==> src/rtl/tick_pkg.sv <==
// Shared timer definitions: state encoding for the tick monitor and the tick period
// constants, so the timer and its monitor agree on one period source.
package tick_pkg;

   typedef enum logic [1:0] {
      WAIT_FIRST = 2'd0,
      MEASURE    = 2'd1,
      LATE       = 2'd2
   } tick_state_e;

   localparam int TICK_PERIOD_50MHZ = 25000000;
   localparam int TICK_PERIOD_SIM   = 6;

endpackage

==> src/rtl/tick_monitor.sv <==
// Measures clk spacing between timer tick strobes, flags early/late ticks, reports lock.
// All outputs registered; every response appears one clk after the sampled tick.
module tick_monitor
   import tick_pkg::*;
#(
   parameter int PERIOD = TICK_PERIOD_50MHZ,
   parameter int TOL    = 0,
   parameter int LOCK_N = 4,
   parameter int CW     = 32
) (
   input  logic          clk,
   input  logic          rst,
   input  logic          tick_i,
   input  logic          clear_i,
   output logic [CW-1:0] period_o,
   output logic          period_valid_o,
   output logic          early_o,
   output logic          late_o,
   output logic          err_sticky_o,
   output logic          locked_o,
   output logic [15:0]   tick_cnt_o
);

   localparam int GW = (LOCK_N < 1) ? 1 : $clog2(LOCK_N + 1);
   localparam logic [GW-1:0] LOCK_GR  = GW'(LOCK_N);
   localparam logic [CW-1:0] LATE_TH  = CW'(PERIOD + TOL + 1);
   // A zero threshold makes the early compare unreachable when TOL swallows the period.
   localparam logic [CW-1:0] EARLY_TH = (TOL >= PERIOD) ? '0 : CW'(PERIOD - TOL);

   tick_state_e   state_q, state_d;
   logic [CW-1:0] cnt_q, cnt_d;
   logic [GW-1:0] gr_q, gr_d, gr_inc;
   logic [CW-1:0] period_q, period_d;
   logic          pv_q, pv_d;
   logic          early_q, early_d;
   logic          late_q, late_d;
   logic          err_q, err_d;
   logic          locked_q, locked_d;
   logic [15:0]   tick_cnt_q, tick_cnt_d;
   logic          err_set;

   always_comb begin
      state_d  = state_q;
      cnt_d    = cnt_q;
      gr_d     = gr_q;
      period_d = period_q;
      pv_d     = 1'b0;
      early_d  = 1'b0;
      late_d   = 1'b0;
      locked_d = locked_q;
      err_set  = 1'b0;
      gr_inc   = (gr_q == LOCK_GR) ? gr_q : gr_q + GW'(1);

      case (state_q)
         WAIT_FIRST: begin
            if (tick_i) begin
               state_d = MEASURE;
               cnt_d   = CW'(1);
            end
         end
         MEASURE: begin
            if (tick_i) begin
               period_d = cnt_q;
               pv_d     = 1'b1;
               cnt_d    = CW'(1);
               // A tick landing on the late threshold still reports its period but counts as late.
               if (cnt_q == LATE_TH) begin
                  late_d   = 1'b1;
                  err_set  = 1'b1;
                  locked_d = 1'b0;
                  gr_d     = '0;
               end else if (cnt_q < EARLY_TH) begin
                  early_d  = 1'b1;
                  err_set  = 1'b1;
                  locked_d = 1'b0;
                  gr_d     = '0;
               end else begin
                  gr_d = gr_inc;
                  if (gr_inc == LOCK_GR) locked_d = 1'b1;
               end
            end else if (cnt_q == LATE_TH) begin
               late_d   = 1'b1;
               err_set  = 1'b1;
               locked_d = 1'b0;
               gr_d     = '0;
               state_d  = LATE;
               cnt_d    = cnt_q + CW'(1);
            end else begin
               cnt_d = cnt_q + CW'(1);
            end
         end
         LATE: begin
            if (tick_i) begin
               period_d = cnt_q;
               pv_d     = 1'b1;
               cnt_d    = CW'(1);
               state_d  = MEASURE;
            end else if (cnt_q != '1) begin
               cnt_d = cnt_q + CW'(1);
            end
         end
         default: state_d = WAIT_FIRST;
      endcase

      tick_cnt_d = (clear_i ? 16'd0 : tick_cnt_q) + {15'd0, tick_i};
      err_d      = err_set | (err_q & ~clear_i);
   end

   always_ff @(posedge clk) begin
      if (rst) begin
         state_q    <= WAIT_FIRST;
         cnt_q      <= '0;
         gr_q       <= '0;
         period_q   <= '0;
         pv_q       <= 1'b0;
         early_q    <= 1'b0;
         late_q     <= 1'b0;
         err_q      <= 1'b0;
         locked_q   <= 1'b0;
         tick_cnt_q <= '0;
      end else begin
         state_q    <= state_d;
         cnt_q      <= cnt_d;
         gr_q       <= gr_d;
         period_q   <= period_d;
         pv_q       <= pv_d;
         early_q    <= early_d;
         late_q     <= late_d;
         err_q      <= err_d;
         locked_q   <= locked_d;
         tick_cnt_q <= tick_cnt_d;
      end
   end

   assign period_o       = period_q;
   assign period_valid_o = pv_q;
   assign early_o        = early_q;
   assign late_o         = late_q;
   assign err_sticky_o   = err_q;
   assign locked_o       = locked_q;
   assign tick_cnt_o     = tick_cnt_q;

endmodule

==> config.mk <==
export PLATFORM = asap7
export DESIGN_NAME = tick_monitor
export DESIGN_NICKNAME = d
export VERILOG_FILES = /design/src/rtl/tick_pkg.sv /design/src/rtl/tick_monitor.sv
export SDC_FILE = /design/constraint.sdc
export NUM_CORES = 1
export LEC_CHECK = 0
export BUFFER_PORTS_ARGS = -buffer_cell BUFx4_ASAP7_75t_R
export CAP_MARGIN = 20
export CORE_MARGIN = 1
export CORE_UTILIZATION = 40
export CORNER = BC
export CTS_CLUSTER_DIAMETER = 25
export DETAILED_ROUTE_END_ITERATION = 8
export PLACE_DENSITY_LB_ADDON = 0.25
export SYNTH_ARGS = -nofsm -noshare
export SYNTH_HDL_FRONTEND = slang
export SYNTH_SLANG_ARGS = --single-unit
export TNS_END_PERCENT = 5
==> constraint.sdc <==
# times in ps, capacitances in fF
create_clock -name clk -period 250 [get_ports clk]
set_clock_uncertainty 5 [all_clocks]
set_input_delay 0 -clock clk [delete_from_list [all_inputs] [get_ports clk]]
set_output_delay 0 -clock clk [all_outputs]
set_load 5 [all_outputs]
==> results of run 1 <==
[logic make-up after synthesis]
kind of cell / count (synthesis)
AND/OR/NAND/NOR: 187
buffers and inverters: 128
AO/OA/AOI/OAI: 127
flip-flops: 90
XOR/XNOR: 9
[final timing paths]
path | start | end | slack [ps] | depth (start not counted)
worst min-delay path | tick_i | cnt_q[31]$_SDFFE_PP0P_ | 3 | 6
worst max register to register | cnt_q[3]$_SDFFE_PP0P_ | cnt_q[22]$_SDFFE_PP0P_ | 4 | 7
worst min register to register | tick_cnt_o[3]$_SDFF_PP0_ | tick_cnt_o[3]$_SDFF_PP0_ | 43 | 2
worst max-delay path | cnt_q[3]$_SDFFE_PP0P_ | cnt_q[22]$_SDFFE_PP0P_ | 4 | 7
[synthesized netlist by cell type]
cell	instances	share of area
NOR2x1	14	0.018
AO221x1	1	0.0022
NAND2x1	42	0.055
AO21x1	26	0.034
AND5x1	5	0.0087
AND2x4	1	0.0022
INVx1	90	0.059
OA21x2	12	0.018
AND2x2	13	0.017
XNOR2x1	1	0.0026
NOR3x1	4	0.0096
OR3x2	2	0.0031
AO33x2	2	0.0044
OA22x2	1	0.0022
XNOR2x2	8	0.019
DFFHQNx1	90	0.39
BUFx4	1	0.0015
BUFx2	26	0.028
OR2x2	12	0.016
BUFx3	6	0.0078
OR3x4	1	0.0020
OR5x1	12	0.021
AO32x1	14	0.024
AND3x1	31	0.041
OR3x1	23	0.030
OA31x2	1	0.0033
BUFx6f	3	0.0065
OR4x2	2	0.0035
NOR2x2	1	0.0022
AOI211x1	3	0.0078
AND4x1	7	0.011
AND4x2	1	0.0017
OA211x2	39	0.068
AOI21x1	8	0.014
OAI21x1	20	0.035
OR4x1	16	0.024
BUFx4f	2	0.0035
[layout make-up]
type	instances	share of cell area
Clock buffer	15	0.0264
Clock inverter	1	0.00148
Inverter	90	0.0499
Multi-Input combinational cell	323	0.425
Sequential cell	90	0.333
Tap cell	94	0.0348
Timing Repair Buffer	107	0.129
[layer usage]
| metal | track usage | vias up | share of wire |
|---|---|---|---|
| M7 | 0 | - | 0 |
| M6 | 0 | 0 | 0 |
| M5 | 0.0230 | 0 | 0.025 |
| M4 | 0.0193 | 36 | 0.076 |
| M3 | 0.143 | 257 | 0.46 |
| M2 | 0.192 | 2747 | 0.43 |
| M1 | - | 2027 | - |
[flip-flops by register name, summed over array words and instances, names as in the netlist, 2 cells and up]
signal,cells
state_q,2
cnt_q,32
period_o,32
tick_cnt_o,16
gr_q,3
[metrics by stage]
stage / setup slack [ps] / hold WS (ps) / area [um2]
floorplan: -10.3 / 9.65 / 66.9
global placement: 7.52 / 24.2 / 75.9
detailed placement: 4.21 / 24.4 / 75.9
CTS: 5.55 / 0.878 / 78.8
global route: -1.43 / 1.17 / 78.8
finish: 3.91 / 3.04 / 78.8
[what timing repair did]
item | in CTS | in global routing
hold buffers | 10 | 0
endpoints found under the hold margin | 36 | 0
endpoints found under the setup margin | 0 | 2
[tightest hold or removal path, cell delays in order]
cell and delay (ps):
BUFx2 10, BUFx4 20, NOR2x1 9, OAI21x1 5, OA211x2 17, NOR2x2 6
[power groups by stage]
stage / logic (mW) / clock network, mW / registers, mW
finish: 0.150 / 0.409 / 0.565
global route: 0.157 / 0.429 / 0.565
CTS: 0.151 / 0.412 / 0.565
detailed placement: 0.147 / 0 / 0.586
global placement: 0.146 / 0 / 0.586
floorplan: 0.116 / 0 / 0.586
==> results by group, run 1 <==
Status
  – Status: finished, final reports clean

Power and ir drop
  – Internal power: 839 uW
  – Flop pwr share: 0.503
  – Total net switching power: 285 uW
  – Pleak: 52.8 nW
  – Max IR drop VDD: 0.00509 V
  – Logic pwr share: 0.134
  – Pwr Density: 14300 nW/um2
  – Switching share of power: 0.254
  – Clock share of power: 0.364
  – Overall power: 1.12 mW

Logic synthesis
  – Sequential-to-total area share from yosys stat: 0.392
  – Ys Warns: 1
  – Simple-Gate Fraction of Synth Area: 0.266
  – Yosys cell types: 37
  – Mapped Cells: 541
  – Main combinational cell family by area after synthesis: simple AND/OR/NAND/NOR gates
  – Synth Register Bits: 90
  – Post-synthesis compound-gate area fraction: 0.213
  – Syn avg cell area: 0.124 um2
  – Cell Area, Synth: 66.9 um2
  – Area share of fa/ha/maj cells after synthesis: 0
  – Post-synthesis xor/xnor area fraction: 0.0218
  – Net count after synthesis: 545

Die
  – Die ar.: 223 um2
  – Initial core utilization: 0.410
  – Die width: 14.9 um
  – # IOs: 57
  – Die Y: 14.9 um
  – Row count: 47
  – Core area: 163 um2

Final layout
  – Final std cells w/o fill: 720
  – Layout fillers: 885
  – Most common cell after layout, fill and taps aside: INVx1
  – Final nets: 625
  – Footprint of the multi-input gates: 33.5 um2
  – Commonest non-fill, non-tap cells in the layout: 90 x INVx1, 89 x DFFHQNx1, 65 x BUFx4
  – Layout cell share with drive strength beyond 1: 0.351
  – Final Util: 0.483
  – Area Growth Syn to Fin: 17.9%
  – Antenna diode count: 0
  – Register area: 26.3 um2

Timing
  – Final hold violation count: 0
  – Final Cycle Share: 0.984
  – Slew @ Worst Pin: 75.2 ps
  – Slew Limit Headroom: 0.765
  – RSZ-0062 raised after global routing: yes
  – Final Max Tran Viols: 0
  – Sum Neg Setup Slack: 0 ps
  – Fmax: 4060 MHz
  – # setup viols final: 0
  – Fin crit period: 246 ps

CTS
  – Worst skew pair latency: 50 ps
  – H-Tree Depth: 3
  – Post-CTS Setup Bufs: 0
  – Maximum root-to-sink buffer count: 2
  – TritonCTS clock tree: done
  – TritonCTS buffer count: 9
  – CTS clk-pin slew, worst paths: 20 ps
  – Clock root cell: BUFx4
  – TritonCTS sink count: 90
  – CTS resizes: 0

Routing
  – Drt drc: 0
  – Wl on M2: 601 um
  – DRT iter0 DRCs: 145
  – WL M3: 643 um
  – Via Count: 5067
  – M4 Routed Length: 105 um
  – Vias per inst: 7.04
  – Routed Antenna Nets: 0
  – DR WL/cell: 1.92 um
  – Detailed Routing Iterations Pass 1: 4
  – Final wirelength: 1.39 mm

Global routing
  – Largest net degree at the start of global routing: 52
  – Tot GR Track Use: 0.0772
  – First-pass GRT wire length: 2.25 mm
  – Vias in the first global route: 4599
  – Remaining global-route overflow: 0

Critical path
  – WP data arrival: 282 ps
  – Buf/Inv on CP: 1
  – Max FO, Critical Path: 7
  – Slowest cell on crit path: DFFHQNx2
  – CP Launch Type: flop
  – CP required: 286 ps
  – Max stage delay on crit path: 45 ps
  – Critical path, cell by cell: OR5x1, OR5x1, BUFx3, NOR2x1, AND4x1, AND3x1, AO32x1
  – Critical Path Most Common Cell: OR5x1
  – CP top delay family: simple AND/OR/NAND/NOR gates
  – Worst Setup Path Type: reg -> reg
  – Crit end category: flop

Place
  – Gpl congestion: 0.573
  – Dpl cells: 694
  – DP HPWL: 987 um
  – Port Buffers: 56

Hold path
  – Hold WC Path Type: in -> reg

Flow run
  – Max Cap Violations: 0
Note: power is estimated with default switching activity, not from simulation.
==> run 2: changes to the inputs <==
--- a/config.mk
+++ b/config.mk
@@ -7,12 +7,15 @@
 export LEC_CHECK = 0
 export BUFFER_PORTS_ARGS = -buffer_cell BUFx4_ASAP7_75t_R
 export CAP_MARGIN = 20
+export CELL_PAD_IN_SITES_DETAIL_PLACEMENT = 1
+export CELL_PAD_IN_SITES_GLOBAL_PLACEMENT = 1
 export CORE_MARGIN = 1
-export CORE_UTILIZATION = 40
+export CORE_UTILIZATION = 42
 export CORNER = BC
 export CTS_CLUSTER_DIAMETER = 25
 export DETAILED_ROUTE_END_ITERATION = 8
 export PLACE_DENSITY_LB_ADDON = 0.25
+export SETUP_SLACK_MARGIN = 50.0
 export SYNTH_ARGS = -nofsm -noshare
 export SYNTH_HDL_FRONTEND = slang
 export SYNTH_SLANG_ARGS = --single-unit
==> results by group, run 2 (synthesis results as in run 1) <==
Routing
  – Via Count: 5126
  – Drt drc: 0
  – Routed Antenna Nets: 0
  – Detailed Routing Iterations Pass 1: 4
  – DR WL/cell: 2.04 um
  – Vias per inst: 7.15
  – Final wirelength: 1.47 mm
  – DRT iter0 DRCs: 134

Place
  – DP HPWL: 1.06 mm
  – Pre-CTS setup slack: 3.94 ps
  – Gpl congestion: 0.571
  – Port Buffers: 56
  – Dpl cells: 693

Global routing
  – Vias in the first global route: 4935
  – Largest net degree at the start of global routing: 53
  – First-pass GRT wire length: 2.36 mm
  – Remaining global-route overflow: 0
  – Tot GR Track Use: 0.0858

CTS
  – TritonCTS sink count: 90
  – TritonCTS buffer count: 9
  – CTS clk-pin slew, worst paths: 19 ps
  – TritonCTS clock tree: done
  – Clock root cell: BUFx4
  – Worst skew pair latency: 49 ps
  – H-Tree Depth: 3
  – Maximum root-to-sink buffer count: 2

Status
  – Status: finished, final reports clean

Timing
  – Slew Limit Headroom: 0.713
  – Final Cycle Share: 0.953
  – Slew @ Worst Pin: 91.9 ps
  – Fin worst setup slack: 11.8 ps
  – Fin crit period: 238 ps
  – Final Max Tran Viols: 0
  – RSZ-0062 raised after global routing: yes
  – Fmax: 4200 MHz
  – Final hold violation count: 0
  – # setup viols final: 0

Die
  – # IOs: 57
  – Die ar.: 214 um2
  – Die width: 14.6 um
  – Row count: 46
  – Core area: 156 um2
  – Die Y: 14.6 um
  – Initial core utilization: 0.428

Final layout
  – Antenna diode count: 0
  – Area Growth Syn to Fin: 17.5%
  – Layout cell share with drive strength beyond 1: 0.352
  – Final std cells w/o fill: 717
  – Final nets: 625
  – Most common cell after layout, fill and taps aside: INVx1
  – Commonest non-fill, non-tap cells in the layout: 90 x INVx1, 89 x DFFHQNx1, 65 x BUFx4
  – Final Util: 0.503

Critical path
  – Worst Setup Path Type: reg -> reg
  – Crit end category: flop
  – CP Launch Type: flop
  – CP required: 292 ps
  – WP data arrival: 280 ps
  – Max FO, Critical Path: 7

Power and ir drop
  – Max IR drop VDD: 0.00400 V
  – Pwr Density: 13900 nW/um2
  – Pleak: 52.9 nW

Flow run
  – Max Cap Violations: 0

Hold path
  – Hold WC Path Type: in -> reg
## run 2: critical path: stages (launching register included)
cell,delay (ps)
DFFHQNx1,40
OR5x1,42
OR5x1,38
BUFx3,23
OR4x1,38
BUFx3,18
OAI21x1,8
AO21x1,15
AOI21x1,7
## run 2: repair_timing
item / in CTS / in global routing
hold endpoints to repair: 30 / 0
endpoints found under the setup margin: 46 / 58
pin swaps: 7 / 1
setup buffers: 2 / 0
hold buffers: 7 / 0
gates resized for setup: 1 / 0
## run 2: path summary, 6_finish.rpt
path	slack, ps	cells past startpoint	endpoint	start
max reg2reg	12	8	cnt_q[26]$_SDFFE_PP0P_	cnt_q[7]$_SDFFE_PP0P_
max	12	8	cnt_q[26]$_SDFFE_PP0P_	cnt_q[7]$_SDFFE_PP0P_
min	3	5	err_sticky_o$_SDFF_PP0_	clear_i
min reg2reg	44	2	tick_cnt_o[11]$_SDFF_PP0_	tick_cnt_o[11]$_SDFF_PP0_
## run 2: layout make-up
cell class | instances | area, um2
clock buffers | 15 | 1.97
fillers | 1081 | 77.7
inverters | 90 | 3.94
multi-input cells | 323 | 33.5
flip-flops and latches | 90 | 26.3
well taps | 92 | 2.68
repair buffers | 107 | 10.2
## run 2: report_power, final
part	switching [mW]	leakage [nW]	internal, mW
combinational	0.0848	36.5	0.0644
clock	0.181	1.63	0.195
sequential	0.00836	14.8	0.557
## run 2: metal layers
metal | GRT usage | routed length (um)
M5 | 0.0260 | 35
M3 | 0.170 | 701
M6 | 0 | 0
M2 | 0.199 | 615
M7 | 0 | 0
M4 | 0.0221 | 112
## run 2: metrics by stage
step                      power (mW)  hold slack [ps]  area, um2  TNS [ps]
after CTS                       1.10            0.420       78.6         0
after global routing            1.12             1.02       78.6         0
after floorplan                0.702             9.65       66.9     -32.4
after global placement         0.733             24.4       75.9         0
final                           1.09             2.86       78.6         0
after detailed placement       0.734             25.1       75.9         0
==> run 3: changes to the inputs <==
--- a/config.mk
+++ b/config.mk
@@ -5,12 +5,13 @@
 export SDC_FILE = /design/constraint.sdc
 export NUM_CORES = 1
 export LEC_CHECK = 0
+export ABC_AREA = 1
 export BUFFER_PORTS_ARGS = -buffer_cell BUFx4_ASAP7_75t_R
 export CAP_MARGIN = 20
 export CELL_PAD_IN_SITES_DETAIL_PLACEMENT = 1
 export CELL_PAD_IN_SITES_GLOBAL_PLACEMENT = 1
 export CORE_MARGIN = 1
-export CORE_UTILIZATION = 42
+export CORE_UTILIZATION = 43
 export CORNER = BC
 export CTS_CLUSTER_DIAMETER = 25
 export DETAILED_ROUTE_END_ITERATION = 8
==> results by group, run 3 <==
CTS
  – Maximum root-to-sink buffer count: 2
  – CTS clk-pin slew, worst paths: 22 ps
  – TritonCTS buffer count: 9
  – TritonCTS sink count: 90
  – Clock root cell: BUFx4
  – TritonCTS clock tree: done
  – H-Tree Depth: 3
  – Worst skew pair latency: 50 ps

Routing
  – WL M3: 854 um
  – Final wirelength: 1.71 mm
  – Vias per inst: 6.56
  – Max Used Layer: M5
  – DR WL/cell: 1.93 um
  – M4 Routed Length: 94 um
  – Wl on M2: 718 um
  – Routed Antenna Nets: 0
  – DRT iter0 DRCs: 70
  – Detailed Routing Iterations Pass 1: 3
  – Via Count: 5809
  – Drt drc: 0

Timing
  – Slew @ Worst Pin: 92.0 ps
  – Fmax: 4760 MHz
  – RSZ-0062 raised after global routing: yes
  – Fin crit period: 210 ps
  – Final hold violation count: 0
  – Sum Neg Setup Slack: 0 ps
  – Final Cycle Share: 0.840
  – Slew Limit Headroom: 0.713
  – # setup viols final: 0
  – Final Max Tran Viols: 0

Power and ir drop
  – Max IR drop VDD: 0.00426 V
  – Overall power: 1.18 mW
  – Pleak: 64.8 nW
  – Pwr Density: 12200 nW/um2

Die
  – # IOs: 57
  – Die Y: 15.8 um
  – Die ar.: 249 um2
  – Core area: 185 um2
  – Initial core utilization: 0.441
  – Die width: 15.8 um
  – Row count: 50

Global routing
  – Remaining global-route overflow: 0
  – Tot GR Track Use: 0.0848
  – Vias in the first global route: 5641
  – Largest net degree at the start of global routing: 35
  – First-pass GRT wire length: 2.73 mm

Place
  – Placed inst area: 88.1 um2
  – Port Buffers: 56
  – Gpl congestion: 0.540
  – DP HPWL: 1.19 mm

Final layout
  – Final Util: 0.524
  – Layout cell share with drive strength beyond 1: 0.358
  – Area Growth Syn to Fin: 18.8%
  – Layout fillers: 1322
  – Fin area: 97.0 um2
  – Most common cell after layout, fill and taps aside: INVx1
  – Register area: 26.4 um2
  – Final nets: 784
  – Footprint of the multi-input gates: 47.1 um2
  – Antenna diode count: 0
  – Commonest non-fill, non-tap cells in the layout: 102 x INVx1, 83 x NAND2x1, 78 x DFFHQNx1

Logic synthesis
  – Area leader, netlist: DFFHQNx1
  – Primary FF master, synth: DFFHQNx1
  – Sequential-to-total area share from yosys stat: 0.321
  – Synth async-reset ratio: 0
  – Syn avg cell area: 0.122 um2
  – Cell with the most instances after synthesis: INVx1
  – Cell Area, Synth: 81.7 um2
  – Synth top area share: 0.321
  – Synth Register Bits: 90
  – Yosys cell types: 37
  – Ys Warns: 1
  – Mapped Cells: 672
  – Synth area leaders: DFFHQNx1 32%, NAND2x1 9.3%, NOR2x1 8.4%
  – Synth cell count leaders: 104 x INVx1, 90 x DFFHQNx1, 87 x NAND2x1
  – Net count after synthesis: 676

Critical path
  – Critical path, cell by cell: NOR2x2, NAND3x2, NOR2x2, NAND2x2, NOR2x2, XOR2x2, NAND2x1, AOI21x1
  – Reg2reg end: cnt_q[17]$_SDFFE_PP0P_
  – Max stage delay on crit path: 53 ps
  – CP required: 281 ps
  – Crit end category: flop
  – R2R setup slack: 40 ps
  – Critical Path Most Common Cell: NOR2x2
  – Max FO, Critical Path: 4
  – Slowest cell on crit path: DFFHQNx2
  – CP Launch Type: flop
  – Crit Reg-Reg Startpoint: cnt_q[0]$_SDFFE_PP0P_
  – Worst Setup Path Type: reg -> reg
  – WP data arrival: 241 ps
  – Worst-case reg-to-reg path depth: 8

Status
  – Status: finished, final reports clean

Hold path
  – Hold WC Path Type: in -> reg
  – Worst Hold End: err_sticky_o$_SDFF_PP0_
  – Min-delay src: rst
  – Hold path cells: 5

Flow run
  – Max Cap Violations: 0
[run 3: how the worst max path moves through the flow]
stage          slack [ps]                      to  cells past startpoint                    from
2_1_floorplan          39  cnt_q[10]$_SDFFE_PP0P_                      8   cnt_q[0]$_SDFFE_PP0P_
3_3_place_gp           29   cnt_q[2]$_SDFFE_PP0P_                     10  cnt_q[23]$_SDFFE_PP0P_
3_5_place_dp           28   cnt_q[3]$_SDFFE_PP0P_                     10  cnt_q[24]$_SDFFE_PP0P_
4_1_cts                37  cnt_q[31]$_SDFFE_PP0P_                     10  cnt_q[19]$_SDFFE_PP0P_
5_1_grt                34   cnt_q[2]$_SDFFE_PP0P_                      9   cnt_q[7]$_SDFFE_PP0P_
6_report               40  cnt_q[17]$_SDFFE_PP0P_                      8   cnt_q[0]$_SDFFE_PP0P_
[run 3: what timing repair did]
action                                 in CTS  in global routing
endpoints found under the hold margin      33                  0
resized for setup                          18                 15
cloned                                      2                  0
setup buffers                              29                 20
hold buffers                                9                  0
setup endpoints to repair                  37                 56
pin swaps                                   7                 16
[run 3: area by class of cell]
type	instances	share of cell area
multi-input cells	434	0.486
clock inverters	3	0.00255
clock buffers	13	0.0233
flip-flops and latches	90	0.272
repair buffers	129	0.130
well taps	100	0.0300
inverters	116	0.0563
[run 3: critical path: cells and delay by family (launching register included)]
kind / cells / cell delay, ps
compound gates: 1 / 9
xor+xnor: 1 / 27
simple gates: 6 / 99
flops: 1 / 53
[run 3: routing by layer]
metal | GRT usage | up-vias
M3 | 0.177 | 188
M5 | 0.0231 | 0
M6 | 0 | 0
M4 | 0.0164 | 38
M1 | - | 2352
M2 | 0.194 | 3231
M7 | 0 | -
[run 3: power by group]
part	leakage, nW	switching, mW	internal, mW	total, mW
sequential	15.3	0.0111	0.557	0.568
combinational	47.3	0.0900	0.0656	0.156
clock	2.23	0.205	0.253	0.458
[run 3: logic make-up (layout without fill, tap and decap cells)]
| family | Yosys count | after routing | share of synthesized area |
|---|---|---|---|
| xor gates and xnor gates | 9 | 9 | 0.0177 |
| DFF | 90 | 90 | 0.321 |
| and+or+nand+nor | 263 | 263 | 0.327 |
| buffers and inverters | 148 | 261 | 0.111 |
| AOI/OAI and AO/OA | 162 | 162 | 0.224 |
[run 3: stage by stage]
step | hold WS, ps | setup WS (ps) | instances
finish | 2.38 | 39.9 | 885
global placement | 22.4 | 29.3 | 809
floorplan | 6.04 | 39.4 | 672
detailed placement | 21.9 | 27.7 | 809
CTS | 0.403 | 36.8 | 865
global route | 1.25 | 34.4 | 885
